File: config.mk
export PLATFORM = asap7
export DESIGN_NAME = strip_result_drain
export DESIGN_NICKNAME = d
export VERILOG_FILES = /design/src/rtl/strip_result_drain.sv
export SDC_FILE = /design/constraint.sdc
export NUM_CORES = 1
export LEC_CHECK = 0
export ABC_CLOCK_PERIOD_IN_PS = 605
export BUFFER_PORTS_ARGS = -buffer_cell BUFx4_ASAP7_75t_R
export CORE_MARGIN = 1.5
export CORE_UTILIZATION = 45
export CORNER = TC
export CTS_CLUSTER_DIAMETER = 15
export CTS_CLUSTER_SIZE = 24
export DETAILED_ROUTE_END_ITERATION = 7
export PLACE_DENSITY = 0.69
export SLEW_MARGIN = 10
export SYNTH_ARGS = -nofsm -noshare
export SYNTH_HDL_FRONTEND = slang
export SYNTH_SLANG_ARGS = --single-unit
File: constraint.sdc
# times in ps, capacitances in fF
create_clock -name clk -period 605 [get_ports clk]
set_clock_uncertainty 20 [all_clocks]
set_input_delay 121 -clock clk [delete_from_list [all_inputs] [get_ports clk]]
set_output_delay 121 -clock clk [all_outputs]
set_load 5 [all_outputs]
File: src/rtl/strip_result_drain.sv
// Purpose: drain one strip of conv results from the result BRAM and stream them out in address order.
// Latency: first beat is valid after edge E0+RD_LATENCY+1, where E0 samples the conv_done rise. 1 beat/cycle sustained.
// Backpressure: reads are credit-limited against skid FIFO space, so an m_ready stall never drops or repeats a word.
//
// Ports:
//   clk, reset_n          clock, asynchronous active-low reset
//   conv_done             level from conv unit; rising edge starts a drain
//   rd_en/rd_addr/rd_data result BRAM read port (fixed RD_LATENCY)
//   m_valid/m_ready/m_data/m_last  result stream; m_last marks address NUM_RESULTS-1
//   busy, drain_done      status: draining / drain complete

// Small generic FIFO. Caller never pushes when full or pops when empty.
module srd_fifo #(
    parameter int W     = 8,
    parameter int DEPTH = 4,
    parameter int CW    = $clog2(DEPTH + 1)
) (
    input  logic          clk,
    input  logic          reset_n,
    input  logic          push,
    input  logic [W-1:0]  push_dat,
    input  logic          pop,
    output logic [W-1:0]  pop_dat,
    output logic          empty,
    output logic [CW-1:0] count
);
    localparam int PW = (DEPTH > 1) ? $clog2(DEPTH) : 1;

    logic [W-1:0]  mem [DEPTH];
    logic [PW-1:0] wr_ptr;
    logic [PW-1:0] rd_ptr;
    logic [CW-1:0] cnt;

    function automatic logic [PW-1:0] ptr_inc(input logic [PW-1:0] p);
        return (p == PW'(DEPTH - 1)) ? '0 : p + 1'b1;
    endfunction

    always_ff @(posedge clk or negedge reset_n) begin
        if (!reset_n) begin
            for (int i = 0; i < DEPTH; i++) mem[i] <= '0;
            wr_ptr <= '0;
            rd_ptr <= '0;
            cnt    <= '0;
        end else begin
            if (push) begin
                mem[wr_ptr] <= push_dat;
                wr_ptr      <= ptr_inc(wr_ptr);
            end
            if (pop) rd_ptr <= ptr_inc(rd_ptr);
            case ({push, pop})
                2'b10:   cnt <= cnt + 1'b1;
                2'b01:   cnt <= cnt - 1'b1;
                default: ;
            endcase
        end
    end

    // Storage is reset, so the head reads as zero straight out of reset.
    assign pop_dat = mem[rd_ptr];
    assign empty   = (cnt == '0);
    assign count   = cnt;
endmodule

module strip_result_drain #(
    parameter int DATA_W      = 23,
    parameter int ADDR_W      = 13,
    parameter int NUM_RESULTS = 6216,
    parameter int RD_LATENCY  = 2,
    parameter int FIFO_DEPTH  = 4
) (
    input  logic              clk,
    input  logic              reset_n,
    input  logic              conv_done,
    output logic              rd_en,
    output logic [ADDR_W-1:0] rd_addr,
    input  logic [DATA_W-1:0] rd_data,
    output logic              m_valid,
    input  logic              m_ready,
    output logic [DATA_W-1:0] m_data,
    output logic              m_last,
    output logic              busy,
    output logic              drain_done
);
    localparam int FCW = $clog2(FIFO_DEPTH + 1);
    localparam int CW  = $clog2(FIFO_DEPTH + RD_LATENCY + 1) + 1;

    typedef enum logic [1:0] {S_IDLE, S_ISSUE, S_FLUSH, S_DONE} state_t;

    state_t            state_q, state_d;
    logic              conv_done_q;
    logic              primed_q;
    logic [ADDR_W-1:0] issue_cnt_q;
    logic [ADDR_W-1:0] last_addr_q;
    logic [RD_LATENCY-1:0] pipe_vld_q;
    logic [RD_LATENCY-1:0] pipe_last_q;

    logic              start;
    logic              issue_last;
    logic [CW-1:0]     inflight;
    logic [CW-1:0]     used;
    logic              credit_ok;

    logic              fifo_push;
    logic              fifo_pop;
    logic              fifo_empty;
    logic [FCW-1:0]    fifo_cnt;
    logic [DATA_W:0]   fifo_head;

    // primed_q requires conv_done to have been seen low since reset, so a
    // conv_done still high when reset is released does not start a drain.
    assign start      = primed_q && !conv_done_q && conv_done;
    assign issue_last = (issue_cnt_q == ADDR_W'(NUM_RESULTS - 1));

    always_comb begin
        inflight = '0;
        for (int i = 0; i < RD_LATENCY; i++) inflight = inflight + CW'(pipe_vld_q[i]);
    end

    // Every issued read is either in the latency pipe or in the FIFO, so this
    // sum bounds FIFO fill. A same-cycle pop does not return credit early.
    assign used      = CW'(fifo_cnt) + inflight;
    assign credit_ok = (used < CW'(FIFO_DEPTH));

    always_comb begin
        state_d = state_q;
        rd_en   = 1'b0;
        case (state_q)
            S_IDLE:  if (start) state_d = S_ISSUE;
            S_ISSUE: begin
                if (credit_ok) begin
                    rd_en = 1'b1;
                    if (issue_last) state_d = S_FLUSH;
                end
            end
            S_FLUSH: if (inflight == '0 && fifo_empty) state_d = S_DONE;
            S_DONE:  if (!conv_done) state_d = S_IDLE;
            default: state_d = S_IDLE;
        endcase
    end

    always_ff @(posedge clk or negedge reset_n) begin
        if (!reset_n) begin
            state_q     <= S_IDLE;
            conv_done_q <= 1'b0;
            primed_q    <= 1'b0;
            issue_cnt_q <= '0;
            last_addr_q <= '0;
            pipe_vld_q  <= '0;
            pipe_last_q <= '0;
        end else begin
            state_q     <= state_d;
            conv_done_q <= conv_done;
            primed_q    <= primed_q | ~conv_done;
            if (start)      issue_cnt_q <= '0;
            else if (rd_en) issue_cnt_q <= issue_cnt_q + 1'b1;
            if (rd_en)      last_addr_q <= issue_cnt_q;
            pipe_vld_q[0]  <= rd_en;
            pipe_last_q[0] <= rd_en && issue_last;
            for (int i = 1; i < RD_LATENCY; i++) begin
                pipe_vld_q[i]  <= pipe_vld_q[i-1];
                pipe_last_q[i] <= pipe_last_q[i-1];
            end
        end
    end

    // Address is driven combinationally so the first read goes out the cycle after E0.
    assign rd_addr = rd_en ? issue_cnt_q : last_addr_q;

    assign fifo_push = pipe_vld_q[RD_LATENCY-1];
    assign fifo_pop  = m_valid && m_ready;

    srd_fifo #(
        .W     (DATA_W + 1),
        .DEPTH (FIFO_DEPTH),
        .CW    (FCW)
    ) u_fifo (
        .clk      (clk),
        .reset_n  (reset_n),
        .push     (fifo_push),
        .push_dat ({pipe_last_q[RD_LATENCY-1], rd_data}),
        .pop      (fifo_pop),
        .pop_dat  (fifo_head),
        .empty    (fifo_empty),
        .count    (fifo_cnt)
    );

    assign m_valid    = !fifo_empty;
    assign m_data     = fifo_head[DATA_W-1:0];
    assign m_last     = fifo_head[DATA_W];
    assign busy       = (state_q == S_ISSUE) || (state_q == S_FLUSH);
    assign drain_done = (state_q == S_DONE);
endmodule

# After elaboration in Yosys (flattened, before gate mapping)
# Index checks and enable logic that the tools add are counted.
# totals
register_bits	137
inputBits	27
output_inout_bits	41
# classes
add_sub_neg	7
n_lt_le_gt_ge	4
eq_ne	13
n_mux	20
bitwise_logic	4
n_reduce_logical	15
# ops
cell	count
bitwise mux 96 bit	1
2-to-1 mux 24 bit	3
binary-select mux 24 bit (select 2 bit)	1
demux 24 bit (select 2 bit)	1
2-to-1 mux 13 bit	3
2-to-1 mux 2 bit	7
adder 13 x 1 -> 13 bit, second input constant	1
== test 13 bit, second input constant	1
== test 2 bit, second input constant	5
inequality test 2 bit, second input constant	5
case mux 2 bit (4 select lines)	1
greater-or-equal comparator 3 bit, second input constant	2
logical AND 1 bit	6
NOT 2 -> 3 bit	2
case mux 3 bit (2 select lines)	1
AND reduction 5 bit	1
adder 2 x 1 -> 2 bit, second input constant	2
adder 3 x 2 -> 4 bit	1
== test 2 x 1 -> 1 bit, second input constant	2
zero test 4 bit	1
less-than comparator 4 x 3 -> 1 bit, second input constant	1
nonzero test 2 bit	2
adder 3 x 1 -> 3 bit, second input constant	1
zero test 3 bit	1
other kinds (9)	11

# Depth between registers and ports, before layout
# Gate-level depths: netlist of run 1.
# logic_depth
depth_word	7
depth_mapped	7

# By module
# A second synthesis of run 1 with hierarchy kept.
# unflattened
cells_unflattened	665
hier_area_um2	102.279
# by_module_without_submodules
module	instances	cells_per_inst	area_per_inst_um2
srd_fifo	1	504	76.487
strip_result_drain	1	161	25.792

# Least setup slack after synthesis of run 1
# No wires, ideal clock.
# synth_timing
path_kind	flip-flop to output port
from	reg u_fifo.cnt[1], in the netlist u_fifo.count[1]
to	out rd_addr[1]
arrival_time_ps	266.7
required_time_ps	464.0
setup_slack_ps	197.3
stages_incl_launch_ff	8
n_path_buf	2
cell_sequence	DFFASRHQNx1 -> BUFx4f -> AOI211x1 -> OR5x1 -> INVx2 -> BUFx4f -> AND2x2 -> AOI21x1
# synth_between
elab_chain_cells	5
# synth_lines
item	line	source
start: declaration	32	logic [CW-1:0] cnt;
start signal: assignment	51	2'b10: cnt <= cnt + 1'b1;
start signal: assignment	52	2'b01: cnt <= cnt - 1'b1;
adder 3 x 2 -> 4 bit	121	assign used = CW'(fifo_cnt) + inflight;
less-than comparator 4 x 3 -> 1 bit	122	assign credit_ok = (used < CW'(FIFO_DEPTH));
2-to-1 mux 1 bit	130	if (credit_ok) begin
2-to-1 mux 1 bit	127	case (state_q)
named net rd_en	74	output logic rd_en,
2-to-1 mux 13 bit	n/a	
end: declaration	75	output logic [ADDR_W-1:0] rd_addr,
# The timed path passes the listed nets, and every way through them passes these cells.

# Final worst setup path of run 1
# layout_timing
from	reg u_fifo.cnt[0], in the netlist u_fifo.count[0]
to	out rd_addr[11]
# layout_between
elab_chain_cells	5
# layout_lines
item	line
adder 3 x 2 -> 4 bit	121
less-than comparator 4 x 3 -> 1 bit	122
2-to-1 mux 1 bit	130
2-to-1 mux 1 bit	127
2-to-1 mux 13 bit	n/a
# Every way passes these cells.

==> impl_metrics.json, run 1 <==
{
  "vdd_drop_max_v": 0.00447,
  "drive_above_1_share_pct": 20.2,
  "top_usage_layer": "M2",
  "die-width_um": 18.0,
  "vias_per_cell": 6.63,
  "drc": 0,
  "final_net_count": 911,
  "initial_utilization_pct": 45.5,
  "overflow": 0,
  "vias": 6674,
  "dr.pass1.iters": 4,
  "ys_warn_count": 1,
  "status": "finished clean",
  "ant_nets": 0,
  "max-slew-margin-rel_pct": 17.4,
  "hold_depth": 1,
  "hold_violations": 0,
  "post-cts-setup-buffer-count": 0,
  "hold_path_class": "flip-flop to flip-flop",
  "layout.area.seq_um2": 51.9,
  "cp-end-kind": "primary output",
  "min_from": "pipe_last_q[0]$_DFF_PN0_",
  "crit_chain": "AOI211x1, OR5x1, BUFx3, NAND2x1, OA21x2, BUFx4",
  "final.fill_count": 1206,
  "dp_cells": 975,
  "cpMaxStageDelayCell": "DFFASRHQNx1",
  "numCtsBuffers": 17,
  "io_buffers": 67,
  "worst-path-max-fanout": 31,
  "ys_seq_area_share_pct": 51.4,
  "grt_use_m3_pct": 14.0,
  "dp_hpwl_um": 1170,
  "fmax_mhz": 1800,
  "cts_tree": "built",
  "cts-root-buf": "BUFx4",
  "pin_count": 68,
  "ys_types": 32,
  "leakagePower_nw": 76.3,
  "n_antenna_cell": 0,
  "grt_pass1_vias": 6059,
  "grt_first_pass_wirelength_um": 2980,
  "fp.dieArea_um2": 323,
  "die_h_um": 18.0,
  "crit_path_start_kind": "flip-flop",
  "critical_path_class": "flip-flop to primary output",
  "synth.cell_area_um2": 101,
  "tns_ps": 0,
  "utilization_pct": 53.7,
  "slew_viol_final": 0,
  "worstPathArrival_ps": 413,
  "clkTransAtPathRegs_ps": 16,
  "worstHoldEndpoint": "pipe_last_q[1]$_DFF_PN0_",
  "drt_iter0_drc": 179,
  "postSynthAreaPerCell_um2": 0.144,
  "timing.final.crit_share_pct": 91.6,
  "cts_sinks": 137,
  "cp.required_ps": 464,
  "grt_max_degree": 97,
  "clock_path_buffers": 2,
  "r2r_cells": 5,
  "power_density_mw_per_mm2": 13800,
  "cts-htree-levels": 4,
  "stdcell_count": 1007,
  "routed_wl_um": 1830,
  "area_growth_pct": 18.0,
  "synth_seq_cells": 137,
  "postSynthCellCount": 702,
  "cts.repair.resized": 0,
  "avgRoutedWirePerCell_um": 1.82,
  "grt_use_m4_pct": 2.47,
  "placementRows": 55,
  "multiInputGateArea_um2": 42.0,
  "r2r-start": "pipe_vld_q[1]$_DFF_PN0_",
  "clk_latency_ps": 86,
  "core_um2": 222,
  "gr-usage-all-layers_pct": 7.01,
  "setup-violations-final": 0,
  "cts-hold-fix-buffers": 0,
  "place_congestion": 0.521,
  "ff2ff_setup_slack_ps": 206,
  "max_cap_violations": 0,
  "fin_crit_ps": 554,
  "worst_pin_slew_ps": 264,
  "m2_usage_pct": 16.2,
  "r2r-end": "u_fifo.mem[95]$_DFFE_PN0P_",
  "rsz0062_at_grt": "no",
  "slowest_delay_ps": 98
}
-- power breakdown --
group	internal (mW)	switching (mW)	total, mW
logic	0.409	0.461	0.870
clock network	0.146	0.116	0.262
registers	0.416	0.0962	0.512
-- cell type report --
class / instances / share of cell area [%]
flip-flops and latches: 137 / 43.6
multi-input cells: 442 / 35.2
repair buffers: 76 / 6.59
tie cells: 137 / 5.03
clock buffers: 20 / 3.34
inverters: 73 / 2.69
well taps: 110 / 2.69
clock inverters: 12 / 0.905
-- cell usage after synthesis --
master / instances / share of area (%)
AND2x2: 11 / 0.95
AND3x1: 17 / 1.5
AND4x1: 1 / 0.10
AND5x1: 5 / 0.58
AO211x2: 2 / 0.46
AO21x1: 144 / 12
AO221x1: 2 / 0.29
AO31x2: 1 / 0.23
AOI211x1: 1 / 0.17
AOI21x1: 7 / 0.81
BUFx2: 43 / 3.1
BUFx3: 1 / 0.087
BUFx4f: 2 / 0.23
BUFx6f: 3 / 0.43
DFFASRHQNx1: 137 / 51
INVx1: 72 / 3.1
INVx2: 1 / 0.058
MAJx2: 1 / 0.13
NAND2x1: 40 / 3.5
NAND3x1: 1 / 0.16
NOR2x1: 121 / 10
NOR3x1: 3 / 0.48
OA211x2: 28 / 3.2
OA21x2: 18 / 1.8
OAI21x1: 5 / 0.58
OR2x2: 4 / 0.35
OR3x1: 11 / 0.95
OR4x1: 9 / 0.91
OR5x1: 3 / 0.35
TIEHIx1: 1 / 0.043
XNOR2x2: 4 / 0.63
XOR2x2: 3 / 0.48
-- stage by stage --
stage / setup WS (ps) / power [mW] / hold slack (ps) / area (um2)
global route: 34.6 / 1.71 / 22.3 / 119
global placement: 152 / 1.39 / 26.9 / 114
finish: 50.7 / 1.64 / 23.2 / 119
floorplan: 197 / 1.22 / 26.6 / 107
CTS: 53.5 / 1.66 / 23.1 / 119
detailed placement: 146 / 1.39 / 27.4 / 114
-- cells in the final DEF (no fill, tap or decap), types with 5 or more instances in the layout --
cell type	netlist	layout
AO21x1	144	144
DFFASRHQNx1	137	137
TIEHIx1	1	137
NOR2x1	121	121
INVx1	72	72
BUFx4	0	68
NAND2x1	40	40
OA211x2	28	28
BUFx10	0	19
OA21x2	18	18
AND3x1	17	17
AND2x2	11	11
OR3x1	11	11
OR4x1	9	9
AOI21x1	7	7
AND5x1	5	5
OAI21x1	5	5
BUFx3	1	5
-- worst max-delay path: cells and delay by family (launching register included) --
kind / cells / cell delay (ps)
AO/OA/AOI/OAI: 2 / 56
flip-flops: 1 / 98
buffers and inverters: 2 / 77
AND/OR/NAND/NOR: 2 / 82
-- state kept, by name, summed over array words and instances (netlist names) --
| register | flops |
|---|---|
| conv_done_q | 1 |
| issue_cnt_q | 13 |
| last_addr_q | 13 |
| pipe_last_q | 2 |
| pipe_vld_q | 2 |
| primed_q | 1 |
| state_q | 2 |
| u_fifo.count | 3 |
| u_fifo.mem | 96 |
| u_fifo.rd_ptr | 2 |
| u_fifo.wr_ptr | 2 |
-- worst max-delay path by stage --
| stage | start | to | slack, ps | depth (start not counted) |
|---|---|---|---|---|
| floorplan | u_fifo.count[1]$_DFFE_PN0P_ | rd_addr[1] | 197 | 7 |
| CTS | u_fifo.count[0]$_DFFE_PN0P_ | rd_addr[3] | 54 | 6 |
| finish | u_fifo.count[0]$_DFFE_PN0P_ | rd_addr[11] | 51 | 6 |
| global placement | u_fifo.count[0]$_DFFE_PN0P_ | rd_addr[5] | 152 | 6 |
| detailed placement | u_fifo.count[0]$_DFFE_PN0P_ | rd_addr[3] | 146 | 6 |
| global route | u_fifo.count[0]$_DFFE_PN0P_ | rd_addr[3] | 35 | 6 |
-- logic make-up (layout without fill, tap and decap cells) --
logic type / count (synthesis) / in the layout / synth area share, %
simple gates: 226 / 226 / 20.2
compound gates: 208 / 208 / 20.1
flops: 137 / 137 / 51.4
buf+inv: 122 / 181 / 7.03
xor+xnor: 7 / 7 / 1.11
fa+ha+maj: 1 / 1 / 0.130
other cells: 1 / 137 / 0.0433
-- routing by layer --
layer	up-vias	wire (um)
M1	2542	-
M2	3740	703
M3	327	910
M4	65	165
M5	0	49
M6	0	0
M7	-	0
No activity file was read; power rests on OpenSTA's default activity.
==> run 2, diff against run 1 <==
==> constraint.sdc (replaced) <==
# times in ps, capacitances in fF
create_clock -name clk -period 605 [get_ports clk]
set_clock_uncertainty 20 [all_clocks]
set_input_delay 121 -clock clk [delete_from_list [all_inputs] [get_ports clk]]
set_output_delay 121 -clock clk [all_outputs]
set_load 2 [all_outputs]
==> run 2 against run 1 <==
- wire length is 0.93% lower
- largest power group unchanged
- sequential cell count unchanged
- global-route usage about the same
- sequential power about the same
- critical path depth did not move
- total power is 5.2% lower
- non-clock buffer count is 1 higher
- fmax grew 1.9%
==> impl_metrics.json, run 2 (synthesized netlist as in run 1, its figures left out) <==
{
  "cts.repair.resized": 0,
  "avgRoutedWirePerCell_um": 1.80,
  "final_net_count": 912,
  "io_buffers": 67,
  "hold_violations": 0,
  "grt_max_degree": 98,
  "largest-register": "u_fifo.mem",
  "place_congestion": 0.523,
  "fmax_mhz": 1840,
  "r2r-start": "pipe_vld_q[1]$_DFF_PN0_",
  "vias": 6606,
  "drt_iter0_drc": 123,
  "stdcell_count": 1008,
  "clkTransAtPathRegs_ps": 15,
  "dr.pass1.iters": 4,
  "drc": 0,
  "initial_utilization_pct": 45.5,
  "crit_path_start_kind": "flip-flop",
  "timing.final.crit_share_pct": 89.9,
  "r2r-end": "u_fifo.mem[95]$_DFFE_PN0P_",
  "place_ws_ps": 149,
  "area_growth_pct": 18.2,
  "ant_nets": 0,
  "timing.final.ws_setup_ps": 60.8,
  "core_um2": 222,
  "grt_pass1_vias": 5996,
  "critical_path_class": "flip-flop to primary output",
  "whs_ps": 22.6,
  "post-cts-setup-buffer-count": 0,
  "hold_path_class": "flip-flop to flip-flop",
  "tns_ps": 0,
  "power_density_mw_per_mm2": 13100,
  "utilization_pct": 53.7,
  "numCtsBuffers": 17,
  "pin_count": 68,
  "clk_latency_ps": 85,
  "die_h_um": 18.0,
  "cp-endpoint": "rd_addr[11]",
  "status": "finished clean",
  "top_regs": "u_fifo.mem (96), issue_cnt_q (13), last_addr_q (13)",
  "n_antenna_cell": 0,
  "die-width_um": 18.0,
  "finalPower_mw": 1.56,
  "setup-violations-final": 0,
  "cts-htree-levels": 4,
  "worstPathArrival_ps": 403,
  "leakagePower_nw": 76.5,
  "final.fill_count": 1214,
  "worst-path-max-fanout": 31,
  "cts_sinks": 137,
  "dp_hpwl_um": 1170,
  "rsz0062_at_grt": "no",
  "slew_viol_final": 0,
  "placed_cell_area_um2": 114,
  "dp_cells": 976,
  "vias_per_cell": 6.55,
  "placementRows": 55,
  "grt_first_pass_wirelength_um": 2950,
  "startpoint": "u_fifo.count[0]$_DFFE_PN0P_",
  "cp.required_ps": 464,
  "max_cap_violations": 0,
  "ff2ff_setup_slack_ps": 205,
  "fp.dieArea_um2": 323,
  "r2r_cells": 5,
  "fin_crit_ps": 544,
  "cts-root-buf": "BUFx4",
  "drive_above_1_share_pct": 20.3,
  "mostFrequentLayoutCells": "AO21x1 (144), DFFASRHQNx1 (137), TIEHIx1 (137)",
  "min_from": "pipe_last_q[0]$_DFF_PN0_",
  "vdd_drop_max_v": 0.00361,
  "max-slew-margin-rel_pct": 13.5,
  "cts_tree": "built",
  "overflow": 0,
  "routed_wl_um": 1810,
  "worst_pin_slew_ps": 277,
  "gr-usage-all-layers_pct": 6.97,
  "final_common_cell": "AO21x1",
  "largest_reg_flops": 96,
  "clock_path_buffers": 2,
  "cts-hold-fix-buffers": 0,
  "cp-end-kind": "primary output",
  "stdcell_area_um2": 119
}
-- run 2: how the worst min path moves through the flow --
stage | end | slack, ps | cells past startpoint
after floorplan | pipe_last_q[1]$_DFF_PN0_ | 27 | 1
after global placement | pipe_last_q[1]$_DFF_PN0_ | 27 | 1
after detailed placement | pipe_last_q[1]$_DFF_PN0_ | 28 | 1
after CTS | pipe_last_q[1]$_DFF_PN0_ | 23 | 1
after global routing | conv_done_q$_DFF_PN0_ | 23 | 1
final | pipe_last_q[1]$_DFF_PN0_ | 23 | 1
-- run 2: critical path: stages (launching register included) --
cell         delay [ps]
DFFASRHQNx1          97
AOI211x1             32
OR5x1                58
BUFx3                51
NAND2x1              23
OA21x2               26
BUFx4                26
-- run 2: layer usage --
| layer | GRT usage, % | part of all wire (%) | routed length, um |
|---|---|---|---|
| M2 | 16.6 | 40 | 717 |
| M6 | 0 | 0 | 0 |
| M4 | 2.07 | 8.4 | 152 |
| M7 | 0 | 0 | 0 |
| M5 | 1.88 | 2.9 | 52 |
| M3 | 13.7 | 49 | 889 |
-- run 2: layout make-up --
type	count	area [um2]	area share, %
clock inverters	9	0.744	0.623
inverters	73	3.21	2.69
repair buffers	77	7.89	6.61
well taps	110	3.21	2.69
flip-flops and latches	137	51.9	43.5
multi-input cells	442	42.0	35.1
clock buffers	23	4.45	3.72
tie cells	137	5.99	5.02
-- run 2: report_power, final --
| group | internal (mW) | switching, mW | total [mW] |
|---|---|---|---|
| clock | 0.156 | 0.108 | 0.264 |
| sequential | 0.416 | 0.0960 | 0.512 |
| combinational | 0.405 | 0.376 | 0.781 |
| total | 0.977 | 0.581 | 1.56 |
